--- config.mk ---
export PLATFORM = asap7
export DESIGN_NAME = approx_adder_error_monitor
export DESIGN_NICKNAME = d
export VERILOG_FILES = /design/src/rtl/approx_adder_error_monitor.sv
export SDC_FILE = /design/constraint.sdc
export NUM_CORES = 1
export LEC_CHECK = 0
export ABC_AREA = 0
export ABC_CLOCK_PERIOD_IN_PS = 1260
export CORE_MARGIN = 1.5
export CORE_UTILIZATION = 55
export CORNER = BC
export CTS_BUF_LIST = BUFx8_ASAP7_75t_R
export CTS_CLUSTER_SIZE = 28
export DETAILED_ROUTE_END_ITERATION = 10
export DONT_BUFFER_PORTS = 1
export PLACE_DENSITY = 0.69
export SLEW_MARGIN = 20
export SYNTH_ARGS = -nofsm -noshare
export SYNTH_HDL_FRONTEND = slang
export SYNTH_SLANG_ARGS = --single-unit
--- constraint.sdc ---
# times in ps, capacitances in fF
create_clock -name clk -period 1260 [get_ports clk]
set_input_delay 63 -clock clk [delete_from_list [all_inputs] [get_ports clk]]
set_output_delay 63 -clock clk [all_outputs]
set_load 1 [all_outputs]
--- src/rtl/approx_adder_error_monitor.sv ---
// approx_adder_error_monitor
// Consumes operand pairs plus the approximate adder's 17-bit result, recomputes
// the exact sum and accumulates error metrics over a programmed sample count.
// Two-stage datapath: stage 1 captures exact/approx on accept, stage 2 forms
// |exact - approx| and folds it into the metrics on the following edge.
// Optional feature macro: ERRMON_SQERR_EN adds a saturating sum_sq_err output.
module approx_adder_error_monitor #(
  parameter int OP_W  = 16,
  parameter int CNT_W = 32,
  parameter int ACC_W = 48
) (
  input  logic               clk,
  input  logic               rst,
  input  logic               start,
  input  logic [CNT_W-1:0]   num_samples,
  input  logic               in_valid,
  output logic               in_ready,
  input  logic [OP_W-1:0]    op_a,
  input  logic [OP_W-1:0]    op_b,
  input  logic [OP_W:0]      approx_sum,
  output logic               busy,
  output logic               done,
  output logic [CNT_W-1:0]   sample_cnt,
  output logic [CNT_W-1:0]   err_cnt,
  output logic [OP_W:0]      max_abs_err,
  output logic [ACC_W-1:0]   sum_abs_err
`ifdef ERRMON_SQERR_EN
  ,
  output logic [2*ACC_W-1:0] sum_sq_err
`endif
);

  localparam int SQ_W = 2 * (OP_W + 1);

  typedef enum logic [1:0] {
    S_IDLE  = 2'd0,
    S_RUN   = 2'd1,
    S_DRAIN = 2'd2,
    S_DONE  = 2'd3
  } state_t;

  state_t           state_q, state_d;
  logic [CNT_W-1:0] target_q, target_d;
  logic [CNT_W-1:0] sample_cnt_q, sample_cnt_d;
  logic [CNT_W-1:0] err_cnt_q, err_cnt_d;
  logic [OP_W:0]    max_abs_err_q, max_abs_err_d;
  logic [ACC_W-1:0] sum_abs_err_q, sum_abs_err_d;
  logic             s1_valid_q, s1_valid_d;
  logic [OP_W:0]    exact_q, exact_d;
  logic [OP_W:0]    approx_q, approx_d;
`ifdef ERRMON_SQERR_EN
  logic [2*ACC_W-1:0] sum_sq_err_q, sum_sq_err_d;
  logic [SQ_W-1:0]    sq_term;
  logic [2*ACC_W:0]   sq_ext;
  logic [2*ACC_W-1:0] sq_sat;
`endif

  logic             start_run;
  logic             accept;
  logic             last_accept;
  logic [OP_W:0]    abs_err;
  logic [ACC_W:0]   sum_ext;
  logic [ACC_W-1:0] sum_sat;

  // Control decodes shared by the FSM and the datapath.
  assign start_run   = start && ((state_q == S_IDLE) || (state_q == S_DONE));
  assign accept      = in_valid && in_ready;
  assign last_accept = accept && ((sample_cnt_q + CNT_W'(1)) == target_q);

  // FSM next state and status outputs decoded from the registered state.
  always_comb begin
    state_d  = state_q;
    in_ready = 1'b0;
    busy     = 1'b0;
    done     = 1'b0;
    case (state_q)
      S_IDLE, S_DONE: begin
        done = (state_q == S_DONE);
        if (start) state_d = (num_samples == '0) ? S_DONE : S_RUN;
      end
      S_RUN: begin
        busy     = 1'b1;
        in_ready = (sample_cnt_q != target_q);
        if (last_accept) state_d = S_DRAIN;
      end
      S_DRAIN: begin
        busy = 1'b1;
        if (!s1_valid_q) state_d = S_DONE;
      end
      default: state_d = S_IDLE;
    endcase
  end

  // FSM state register.
  always_ff @(posedge clk or posedge rst) begin
    if (rst) state_q <= S_IDLE;
    else     state_q <= state_d;
  end

  // Stage-2 arithmetic: unsigned distance between exact and approx, and the
  // saturating accumulator candidates.
  always_comb begin
    abs_err = (exact_q >= approx_q) ? (exact_q - approx_q) : (approx_q - exact_q);
    sum_ext = {1'b0, sum_abs_err_q} + {{(ACC_W - OP_W){1'b0}}, abs_err};
    sum_sat = sum_ext[ACC_W] ? {ACC_W{1'b1}} : sum_ext[ACC_W-1:0];
`ifdef ERRMON_SQERR_EN
    sq_term = {{(OP_W + 1){1'b0}}, abs_err} * {{(OP_W + 1){1'b0}}, abs_err};
    sq_ext  = {1'b0, sum_sq_err_q} + {{(2 * ACC_W + 1 - SQ_W){1'b0}}, sq_term};
    sq_sat  = sq_ext[2*ACC_W] ? {(2 * ACC_W){1'b1}} : sq_ext[2*ACC_W-1:0];
`endif
  end

  // Datapath next state: run setup, accept counting, stage-1 capture, metric update.
  always_comb begin
    target_d      = target_q;
    sample_cnt_d  = sample_cnt_q;
    err_cnt_d     = err_cnt_q;
    max_abs_err_d = max_abs_err_q;
    sum_abs_err_d = sum_abs_err_q;
`ifdef ERRMON_SQERR_EN
    sum_sq_err_d  = sum_sq_err_q;
`endif
    s1_valid_d    = accept;
    exact_d       = exact_q;
    approx_d      = approx_q;
    if (accept) begin
      exact_d  = {1'b0, op_a} + {1'b0, op_b};
      approx_d = approx_sum;
    end
    if (start_run) begin
      // No beat can be in flight in IDLE/DONE, so clearing here loses nothing.
      target_d      = num_samples;
      sample_cnt_d  = '0;
      err_cnt_d     = '0;
      max_abs_err_d = '0;
      sum_abs_err_d = '0;
`ifdef ERRMON_SQERR_EN
      sum_sq_err_d  = '0;
`endif
    end else begin
      if (accept) sample_cnt_d = sample_cnt_q + CNT_W'(1);
      if (s1_valid_q) begin
        err_cnt_d     = err_cnt_q + CNT_W'(abs_err != '0);
        max_abs_err_d = (abs_err > max_abs_err_q) ? abs_err : max_abs_err_q;
        sum_abs_err_d = sum_sat;
`ifdef ERRMON_SQERR_EN
        sum_sq_err_d  = sq_sat;
`endif
      end
    end
  end

  // Datapath registers.
  always_ff @(posedge clk or posedge rst) begin
    if (rst) begin
      target_q      <= '0;
      sample_cnt_q  <= '0;
      err_cnt_q     <= '0;
      max_abs_err_q <= '0;
      sum_abs_err_q <= '0;
`ifdef ERRMON_SQERR_EN
      sum_sq_err_q  <= '0;
`endif
      s1_valid_q    <= 1'b0;
      exact_q       <= '0;
      approx_q      <= '0;
    end else begin
      target_q      <= target_d;
      sample_cnt_q  <= sample_cnt_d;
      err_cnt_q     <= err_cnt_d;
      max_abs_err_q <= max_abs_err_d;
      sum_abs_err_q <= sum_abs_err_d;
`ifdef ERRMON_SQERR_EN
      sum_sq_err_q  <= sum_sq_err_d;
`endif
      s1_valid_q    <= s1_valid_d;
      exact_q       <= exact_d;
      approx_q      <= approx_d;
    end
  end

  assign sample_cnt  = sample_cnt_q;
  assign err_cnt     = err_cnt_q;
  assign max_abs_err = max_abs_err_q;
  assign sum_abs_err = sum_abs_err_q;
`ifdef ERRMON_SQERR_EN
  assign sum_sq_err  = sum_sq_err_q;
`endif

endmodule

Yosys cells after proc, flatten, opt, wreduce, memory -nomap -nowiden
Index checks and enable logic that the tools add are counted.

Memories kept: 0. Latch bits: 0. Word-level logic and storage cells: 58. Output and inout bits: 132. Flip-flop bits (word level): 198. Bits in writable memories: 0. Memory bits (read-only): 0. Input bits: 85.

Mux-type cells: 19. Equal/unequal tests: 8. Reduce and logical (&&, ||, !) cells: 14. Div/mod/pow operators: 0. $mul: 0. Shifts and indexed selects: 0. $add $sub $neg: 6. $lt $le $gt $ge: 2. Bitwise operators: 0.

Operator list (number): 2-to-1 mux 48 bit (3); 2-to-1 mux 32 bit (4); 2-to-1 mux 17 bit (4); adder 48 x 17 -> 49 bit (1); subtractor 17 bit (2); adder 32 x 1 -> 32 bit (1); adder 32 x 1 -> 32 bit, second input constant (1); equality test 32 bit (1); zero test 32 bit (1); inequality test 32 bit (1); adder 16 x 16 -> 17 bit (1); greater-or-equal comparator 17 bit (1); > comparator 17 bit (1); nonzero test 17 bit (1); 2-to-1 mux 2 bit (4); inequality test 2 bit, second input constant (3); case mux 2 bit (3 select lines) (1); nonzero test 2 bit (3); equality test 2 bit, second input constant (2); OR reduction 2 bit (2); logical AND 1 bit (3); 2-to-1 mux 1 bit (3); AND reduction 3 bit (1); equality test 2 x 1 -> 1 bit, second input constant (1); other kinds (3) (3).

Depth between registers and ports, before layout
Gate-level depths: netlist of run 1.

Word-level depth: 6. Depth in mapped cells: 25. Mapped depth without buffers: 25.

Worst setup path after synthesis of run 1
Ideal clock, no wire load.

Path type: reg-to-reg. Start point: register exact_q[11]. End point: register sum_abs_err_q[27] (netlist: sum_abs_err[27]). Slack: 743.7 ps. Buffers on the path: 5. Required time: 1245.2 ps. Arrival: 501.5 ps. Clock period less this slack: 516.3 ps. Library setup time: 14.8 ps. Cell stages (with the launch flop): 22. Path through: DFFASRHQNx1 > BUFx6f > XNOR2x2 > AND2x4 > AO32x1 > BUFx3 > OA31x2 > OA211x2 > BUFx3 > OA211x2 > AOI21x1 > FAx1 > MAJx2 > MAJx2 > OAI21x1 > AO211x2 > AO32x1 > BUFx3 > AND3x1 > BUFx3 > OA21x2 > OA222x2.

Cells in the longest elaborated chain, start to end: 6. Elaborated cells between the ends (all ways): 8. Those cells by class: add/sub: 3; order compare: 1; mux: 4.

Ends and longest elaborated chain: start, declared (RTL line 49) `logic [OP_W:0] exact_q, exact_d;`; start signal, assigned (RTL line 177) `exact_q <= exact_d;`; subtractor 17 bit / greater-or-equal comparator 17 bit (equally long branches) (RTL line 103) `abs_err = (exact_q >= approx_q) ? (exact_q - approx_q) : (approx_q - exact_q);`; 2-to-1 mux 17 bit * (RTL line 103); adder 48 x 17 -> 49 bit * (RTL line 104) `sum_ext = {1'b0, sum_abs_err_q} + {{(ACC_W - OP_W){1'b0}}, abs_err};`; 2-to-1 mux 48 bit * (RTL line 105) `sum_sat = sum_ext[ACC_W] ? {ACC_W{1'b1}} : sum_ext[ACC_W-1:0];`; 2-to-1 mux 48 bit * (RTL line 142) `if (s1_valid_q) begin`; 2-to-1 mux 48 bit * (RTL line 130) `if (start_run) begin`; end signal, assigned (RTL line 172) `sum_abs_err_q <= sum_abs_err_d;`; end, declared (RTL line 47) `logic [ACC_W-1:0] sum_abs_err_q, sum_abs_err_d;`.

Mark *: on every way between the ends. The rest lies on a longest branch, timed or not. The select of a mux whose other input is x is not followed. A chain may end at the register's enable or synchronous reset.

Worst setup path after layout of run 1
Start point: register exact_q[13]. End point: register sum_abs_err_q[3] (netlist: sum_abs_err[3]).

The elaborated chain is that of the path after synthesis.

==> results of run 1 <==
placed cells by master (no fill, tap or decap), drive strengths merged, types with 8 or more instances in the layout:
master     count
AO211         15
FA            13
AOI21         39
MAJ           29
AO22          14
NOR3           8
INV          233
AOI211        18
DFFASRHQN    198
NAND2        152
OR2           55
OA21          91
OR5           16
BUF           28
OR4           76
OA31           9
AND3          91
AO32          14
OAI21         46
OR3          121
TIEHI        198
AOI221         8
AO221         15
AND4          25
AO21         123
OA211        104
AND2         122
XNOR2        110
NOR2          39
XOR2          28
layout make-up:
cell class              instances  area [sq um]
inverters                     225          9.87
repair buffers                  8          1.02
tie cells                     198          8.66
clock buffers                  20          3.50
clock inverters                10          1.31
multi-input cells            1412           156
fillers                      2403           187
well taps                     156          4.55
flip-flops and latches        198          75.1
sequential cells by signal, summed over array words and instances, names as in the netlist:
signal / flops
exact_q: 17
sum_abs_err: 48
err_cnt: 32
state_q: 2
target_q: 32
s1_valid_q: 1
approx_q: 17
max_abs_err: 17
sample_cnt: 32
worst min-delay path by stage:
stage                 endpoint  slack, ps
6_report          target_q[17]         10
5_1_grt           target_q[12]          6
4_1_cts           target_q[17]          6
3_5_place_dp   sum_abs_err[23]         47
3_3_place_gp   sum_abs_err[23]         45
2_1_floorplan  sum_abs_err[23]         42
stage by stage:
step	util (%)	hold slack, ps	instances
4_1_cts	58.1	5.83	2225
3_5_place_dp	57.0	46.8	2195
2_1_floorplan	-	42.4	2131
3_3_place_gp	57.0	45.0	2195
6_report	58.2	10.5	2227
5_1_grt	58.2	5.71	2227
layer usage:
metal | wire [microns] | part of all wire (%) | global-route usage, %
M7 | 0 | 0 | 0
M4 | 886 | 14 | 5.50
M3 | 2800 | 45 | 22.7
M5 | 208 | 3.3 | 3.06
M2 | 2350 | 38 | 30.4
M6 | 0 | 0 | 0
critical path, cell delays in order (launching register included):
cell and delay, ps:
DFFASRHQNx1 56, XNOR2x2 39, NAND2x1 23, OR3x1 40
OA31x2 32, OA211x2 37, OA21x2 69, OA211x2 51
XNOR2x2 33, AO21x1 29, OR3x1 27, OA31x2 22
OR3x1 73, AOI21x1 18, OA211x2 23
cells by family (layout without fill, tap and decap cells):
group,after synthesis,in the layout,synth area share [%]
xor+xnor,138,138,8.89
flops,198,198,30.2
compound gates,515,515,24.6
buf+inv,323,263,7.18
simple gates,717,717,26.5
fa+ha+maj,42,42,2.60
other cells,1,198,0.0176
power by group through the flow:
stage / sequential [mW] / combinational, mW / clock [mW]
2_1_floorplan: 0.306 / 0.828 / 0
3_3_place_gp: 0.330 / 0.873 / 0
3_5_place_dp: 0.331 / 0.881 / 0
4_1_cts: 0.327 / 0.882 / 0.169
5_1_grt: 0.331 / 0.920 / 0.177
6_report: 0.328 / 0.887 / 0.168
==> impl_metrics.json, run 1 <==
{
  "status": "complete, no violations",
  "avgSynthCellArea_sq_um": 0.129,
  "ys_async_sr_fraction_pct": 100,
  "synth_top_area_share_pct": 30.2,
  "power_frac_seq_pct": 23.7,
  "power_frac_comb_pct": 64.1,
  "detail_route.first_pass.iterations": 4,
  "routedWlPerCell_microns": 2.80,
  "worstSetupPathType": "flop to flop",
  "setup_slack_ps": 646,
  "drv_cap": 0,
  "synth_cells": 1934,
  "drtIter0Drc": 558,
  "synthToLayoutAreaGrowth_pct": 4.45,
  "crit_fanout": 44,
  "htreeDepth": 4,
  "p_sw_mw": 0.611,
  "p_per_area_nw_per_um2": 5320,
  "diodes": 0,
  "fin_area_sq_um": 260,
  "endpoint": "sum_abs_err[3]",
  "yosys_register_bits": 198,
  "hold_viol_final": 0,
  "power.total_mw": 1.38,
  "drc_errors": 0,
  "yosys.area.top_type": "DFFASRHQNx1",
  "die-area_sq_um": 589,
  "grt_pass1_wl_mm": 9.27,
  "synth_area_sq_um": 249,
  "start_kind": "flop",
  "setup_viol": 0,
  "nets": 2158,
  "grt_overflow": 0,
  "io_pins": 217,
  "cts_buffers": 17,
  "p_leak_nw": 144,
  "yosysMostFrequentCell": "INVx1",
  "dp_hpwl_mm": 4.87,
  "initial_core_util_pct": 55.7,
  "routed_wl_mm": 6.24,
  "rsz0062_at_grt": "false",
  "die_w_microns": 24.3,
  "die_y_microns": 24.3,
  "rr_worst_depth": 14,
  "power.share.clock_pct": 12.2,
  "period_share_pct": 48.8,
  "grt_util_all_layers_pct": 12.5,
  "hold_buffers": 0,
  "core.rowCount": 78,
  "cts_buffer_depth": 2,
  "min-delay-start": "num_samples[17]",
  "synth-main-ff-cell": "DFFASRHQNx1",
  "swShare_pct": 44.2,
  "clk_pin_slew_ps": 16,
  "vias_per_cell": 8.52,
  "slew_headroom_pct": 21.8,
  "antenna_left": 0,
  "drive_above_1_share_pct": 29.9,
  "irDropWorstVdd_v": 0.00273,
  "cp.required_ps": 1298,
  "clock.fmax_mhz": 1630,
  "grt_max_degree": 113,
  "cts_resized": 0,
  "critical_path_arrival_ps": 653,
  "synth_area_leaders": "DFFASRHQNx1, XNOR2x2, NAND2x1, OA211x2, AO21x1",
  "synthDistinctLibCells": 47,
  "root_buffer": "BUFx8",
  "fin_skew_ps": 4.33,
  "cp-end-kind": "flop",
  "clock_latency_ps": 54,
  "max_slew.worst_pin.slew_ps": 250,
  "num_vias": 19000,
  "portBuffers": 0,
  "synth_seq_area_share_pct": 30.2,
  "whs_path_depth": 1,
  "rr_startpoint": "exact_q[13]",
  "dpl_cell_area_sq_um": 255,
  "postCtsSetupBuffers": 0,
  "synth_warnings": 1,
  "place_ws_ps": 595,
  "core_area_sq_um": 447,
  "tns_ps": 0,
  "final-max-slew-violation-count": 0,
  "p_int_mw": 0.771,
  "worst-r2r-setup-slack_ps": 646,
  "synth_common_cells": "INVx1, DFFASRHQNx1, NAND2x1",
  "finalCriticalPeriod_ps": 614,
  "r2r-end": "sum_abs_err[3]",
  "grt_pass1_vias": 16200,
  "gp_congestion": 0.609,
  "cts_sinks": 198,
  "crit_start": "exact_q[13]",
  "cts_tree": "done",
  "holdCritPathClass": "input port to flop"
}
(Power assumes the default switching activity.)
==> run 2: changes to the inputs <==
Settings changed: ABC_CLOCK_PERIOD_IN_PS 1260 to 530, PLACE_DENSITY 0.69 to 0.72.
Clock period 1260 ps to 530 ps, I/O delays scaled along.
==> impl_metrics.json, run 2 (synthesized netlist as in run 1, its figures left out) <==
{
  "final_common_cell": "INVx1",
  "num_vias": 20300,
  "drive_above_1_share_pct": 37.3,
  "grt_max_degree": 72,
  "rr_startpoint": "approx_q[0]",
  "n_fill_cell": 2378,
  "dpl_cell_area_sq_um": 259,
  "cts_sinks": 198,
  "grt_pass1_wl_mm": 9.80,
  "root_buffer": "BUFx8",
  "grt_util_all_layers_pct": 13.0,
  "irDropWorstVdd_v": 0.00826,
  "nets": 2390,
  "finalCriticalPeriod_ps": 524,
  "cp-end-kind": "flop",
  "drc_errors": 0,
  "period_share_pct": 98.8,
  "routedWlPerCell_microns": 2.66,
  "whs_ps": 5.20,
  "status": "complete, no violations",
  "htreeDepth": 4,
  "io_pins": 217,
  "grt_pass1_vias": 17700,
  "die-area_sq_um": 589,
  "clock_latency_ps": 57,
  "min-delay-start": "op_a[15]",
  "worstSetupPathType": "flop to flop",
  "cts_tree": "done",
  "vias_per_cell": 8.26,
  "portBuffers": 0,
  "detail_route.first_pass.iterations": 4,
  "final_cell_mix": "INVx1, DFFASRHQNx1, TIEHIx1",
  "max_slew.worst_pin.slew_ps": 191,
  "diodes": 0,
  "clk_pin_slew_ps": 16,
  "final-max-slew-violation-count": 0,
  "antenna_left": 0,
  "hold_end": "exact_q[16]",
  "dp_hpwl_mm": 4.93,
  "rr_worst_depth": 18,
  "routed_wl_mm": 6.54,
  "p_per_area_nw_per_um2": 12200,
  "core_area_sq_um": 447,
  "largest_register_ffs": 48,
  "cts_buffer_depth": 2,
  "critical_path_arrival_ps": 568,
  "holdCritPathClass": "input port to flop",
  "start_kind": "flop",
  "drv_cap": 0,
  "core.rowCount": 78,
  "hold_viol_final": 0,
  "initial_core_util_pct": 55.7,
  "synthToLayoutAreaGrowth_pct": 12.0,
  "cts_buffers": 17,
  "cp.required_ps": 574,
  "p_leak_nw": 157,
  "clock.fmax_mhz": 1910,
  "postCtsSetupBuffers": 0,
  "grt_overflow": 0,
  "worst-r2r-setup-slack_ps": 6,
  "drtIter0Drc": 603,
  "gp_congestion": 0.613,
  "whs_path_depth": 3,
  "fin_area_sq_um": 279,
  "setup_viol": 0,
  "crit_fanout": 15,
  "fin_skew_ps": 7.23,
  "r2r-end": "sum_abs_err[3]",
  "slew_headroom_pct": 40.5,
  "die_w_microns": 24.3,
  "die_y_microns": 24.3
}
## run 2: changes by cell type in the layout (fill, tap and decap cells not counted), sizes merged
cell     change
AO31         +1
BUF        +228
OA21         +1
INV          -1
CKINVDC      +4
## run 2: worst max-delay path, cell delays in order, from the launching register on
cell and delay, ps:
DFFASRHQNx1 50, INVx1 19, NAND2x1 16, FAx1 28, INVx1 15, AO221x1 28, AO32x1 32, AO21x2 31
AO221x1 32, AO21x1 18, OA211x2 33, XNOR2x2 27, AO21x1 28, OR3x1 26, OA31x2 22, OR3x1 30
BUFx6f 22, AOI21x1 12, OA211x2 23
## run 2: worst max path at each step
stage,from,end
floorplan,exact_q[11],sum_abs_err[27]
global placement,approx_q[0],sum_abs_err[22]
detailed placement,approx_q[0],sum_abs_err[22]
CTS,approx_q[0],sum_abs_err[3]
global route,approx_q[0],sum_abs_err[3]
finish,approx_q[0],sum_abs_err[3]
## run 2: what timing repair did
action	4_1_cts	5_1_grt
pin swaps	1	1
endpoints found under the hold margin	133	1
resized for setup	4	3
cloned	1	1
setup endpoints to repair	32	28
hold buffers	188	1
## run 2: power breakdown
group          internal (mW)  switching (mW)
Clock                  0.174           0.234
Sequential             0.607           0.151
Combinational           1.11            1.12
## run 2: final cells by class
class / instances / area [sq um] / area share [%]
Timing Repair Buffer: 238 / 18.4 / 6.59
Inverter: 225 / 9.89 / 3.55
Clock buffer: 18 / 3.15 / 1.13
Tie cell: 198 / 8.66 / 3.11
Clock inverter: 13 / 2.64 / 0.947
Sequential cell: 198 / 75.1 / 26.9
Tap cell: 156 / 4.55 / 1.63
Multi-Input combinational cell: 1414 / 156 / 56.1
## run 2: routing by layer
metal / vias to the layer above / routed length [microns] / track usage [%]
M2: 11300 / 2380 / 31.4
M7: - / 0 / 0
M4: 177 / 918 / 4.71
M5: 0 / 183 / 2.74
M3: 1602 / 3070 / 25.1
M6: 0 / 0 / 0
M1: 7282 / - / -
## run 2: metrics by stage
step / util (%) / power, mW / worst slack [ps] / cells / TNS, ps
final: 62.4 / 3.39 / 6.21 / 2460 / 0
after global routing: 62.4 / 3.50 / -0.384 / 2460 / -0.828
after CTS: 62.3 / 3.38 / 3.74 / 2458 / 0
after detailed placement: 57.9 / 2.92 / -11.8 / 2238 / -140
after global placement: 57.9 / 2.90 / -8.10 / 2238 / -19.8
after floorplan: - / 2.69 / 13.7 / 2131 / 0
==> run 3: changes to the inputs <==
Settings changed: CORE_UTILIZATION 55 to 59, PLACE_DENSITY 0.72 to 0.87.
==> impl_metrics.json, run 3 (synthesized netlist as in run 1, its figures left out) <==
{
  "status": "complete, no violations",
  "worstSetupPathType": "flop to flop",
  "antenna_left": 0,
  "htreeDepth": 4,
  "final_cell_mix": "INVx1, DFFASRHQNx1, TIEHIx1",
  "p_leak_nw": 157,
  "crit_start": "approx_q[12]",
  "worst-r2r-setup-slack_ps": 7,
  "power.total_mw": 3.42,
  "setup_slack_ps": 6.65,
  "slew_headroom_pct": 34.8,
  "grt_overflow": 0,
  "irDropWorstVdd_v": 0.00782,
  "clk_pin_slew_ps": 18,
  "root_buffer": "BUFx8",
  "critical_path_arrival_ps": 564,
  "cp_slowest_stage_delay_ps": 54,
  "routed_wl_mm": 6.76,
  "drv_cap": 0,
  "crit_family": "compound AO/OA/AOI/OAI gates",
  "portBuffers": 0,
  "finalCriticalPeriod_ps": 523,
  "fin_skew_ps": 5.55,
  "final_common_cell": "INVx1",
  "cts_tree": "done",
  "n_fill_cell": 1986,
  "max_slew.worst_pin.slew_ps": 209,
  "synthToLayoutAreaGrowth_pct": 12.1,
  "final_util_pct": 67.1,
  "slowest_stage": "DFFASRHQNx1",
  "detail_route.first_pass.iterations": 4,
  "io_pins": 217,
  "clock.fmax_mhz": 1910,
  "rr_startpoint": "approx_q[12]",
  "stdcell_count": 2450,
  "num_vias": 20800,
  "cts_buffer_depth": 2,
  "min-delay-start": "start",
  "core_area_sq_um": 416,
  "holdCritPathClass": "input port to flop",
  "cp-end-kind": "flop",
  "rr_worst_depth": 18,
  "vias_per_cell": 8.49,
  "place_ws_ps": -5.74,
  "path_buf_inv": 2,
  "grt_pass1_wl_mm": 10.2,
  "diodes": 0,
  "drtIter0Drc": 624,
  "cp.required_ps": 570,
  "initial_core_util_pct": 59.9,
  "grt_util_all_layers_pct": 14.3,
  "period_share_pct": 98.7,
  "grt_max_degree": 95,
  "p_per_area_nw_per_um2": 12300,
  "whs_ps": 5.03,
  "grt_pass1_vias": 18500,
  "largest_register_ffs": 48,
  "hold_viol_final": 0,
  "crit_top_cell": "OA211x2",
  "clock_latency_ps": 55,
  "routedWlPerCell_microns": 2.76,
  "die-area_sq_um": 554,
  "endpoint": "sum_abs_err[5]",
  "drive_above_1_share_pct": 37.1,
  "nets": 2385,
  "dp_hpwl_mm": 4.86,
  "crit_cells": 18,
  "cts_sinks": 198,
  "tns_ps": 0,
  "cp_cell_sequence": "XNOR2x2, AND2x4, AO32x1, OA31x2, OA211x2, OA211x2, AOI21x1, FAx1, MAJx2, MAJx2, OAI21x1, BUFx3, AOI211x1, OA31x2, OR3x1, BUFx6f, AOI21x1, OA211x2",
  "final-max-slew-violation-count": 0,
  "dp.cells": 2222,
  "start_kind": "flop",
  "die_y_microns": 23.5,
  "r2r-end": "sum_abs_err[5]",
  "crit_fanout": 15,
  "cts_buffers": 17,
  "drc_errors": 0,
  "setup_viol": 0,
  "gp_congestion": 0.633,
  "die_w_microns": 23.5,
  "fin_area_sq_um": 279,
  "core.rowCount": 75,
  "dpl_cell_area_sq_um": 258
}
## run 3: cell types whose count changed in the layout (fill, tap and decap cells not counted), sizes merged
cell	delta
BUF	-5
INV	-1
CKINVDC	+3
OA21	-1
## run 3: metal layers
metal  wire (microns)  vias up  global-route usage (%)
M1                  -     7272                       -
M2               2070    11100                    31.6
M3               3260     2169                    28.6
M4               1170      231                    6.20
M5                243        6                    3.68
M6                  2        0                       0
M7                  0        -                       0
## run 3: final cells by class
| class | instances | area (sq um) | share of cell area (%) |
|---|---|---|---|
| Multi-Input combinational cell | 1413 | 156 | 56.0 |
| Sequential cell | 198 | 75.1 | 26.9 |
| Timing Repair Buffer | 234 | 18.0 | 6.47 |
| Inverter | 225 | 9.87 | 3.54 |
| Tie cell | 198 | 8.66 | 3.10 |
| Tap cell | 150 | 4.37 | 1.57 |
| Clock inverter | 15 | 3.65 | 1.31 |
| Clock buffer | 17 | 2.97 | 1.07 |
## run 3: worst min-delay path, delay by kind of cell
kind | cells | cell delay, ps
and+or+nand+nor | 1 | 19
AOI/OAI and AO/OA | 2 | 27
## run 3: power breakdown
| part | leakage (nW) | total, mW | internal (mW) | switching [mW] |
|---|---|---|---|---|
| clock network | 4.28 | 0.435 | 0.177 | 0.258 |
| registers | 22.7 | 0.765 | 0.607 | 0.158 |
| logic | 130 | 2.22 | 1.11 | 1.12 |
| total | 157 | 3.42 | 1.89 | 1.53 |
## run 3: worst min path at each step
stage | cells after the start | end
floorplan | 1 | approx_q[16]
global placement | 1 | approx_q[2]
detailed placement | 1 | approx_q[2]
CTS | 4 | exact_q[7]
global route | 3 | state_q[0]
finish | 3 | state_q[0]
## run 3: repair_timing
action	in CTS	in global routing
gates resized for setup	1	3
setup buffers	0	8
pin swaps	1	3
hold endpoints to repair	129	0
endpoints found under the setup margin	27	49
hold buffers	187	0
gates cloned	1	0
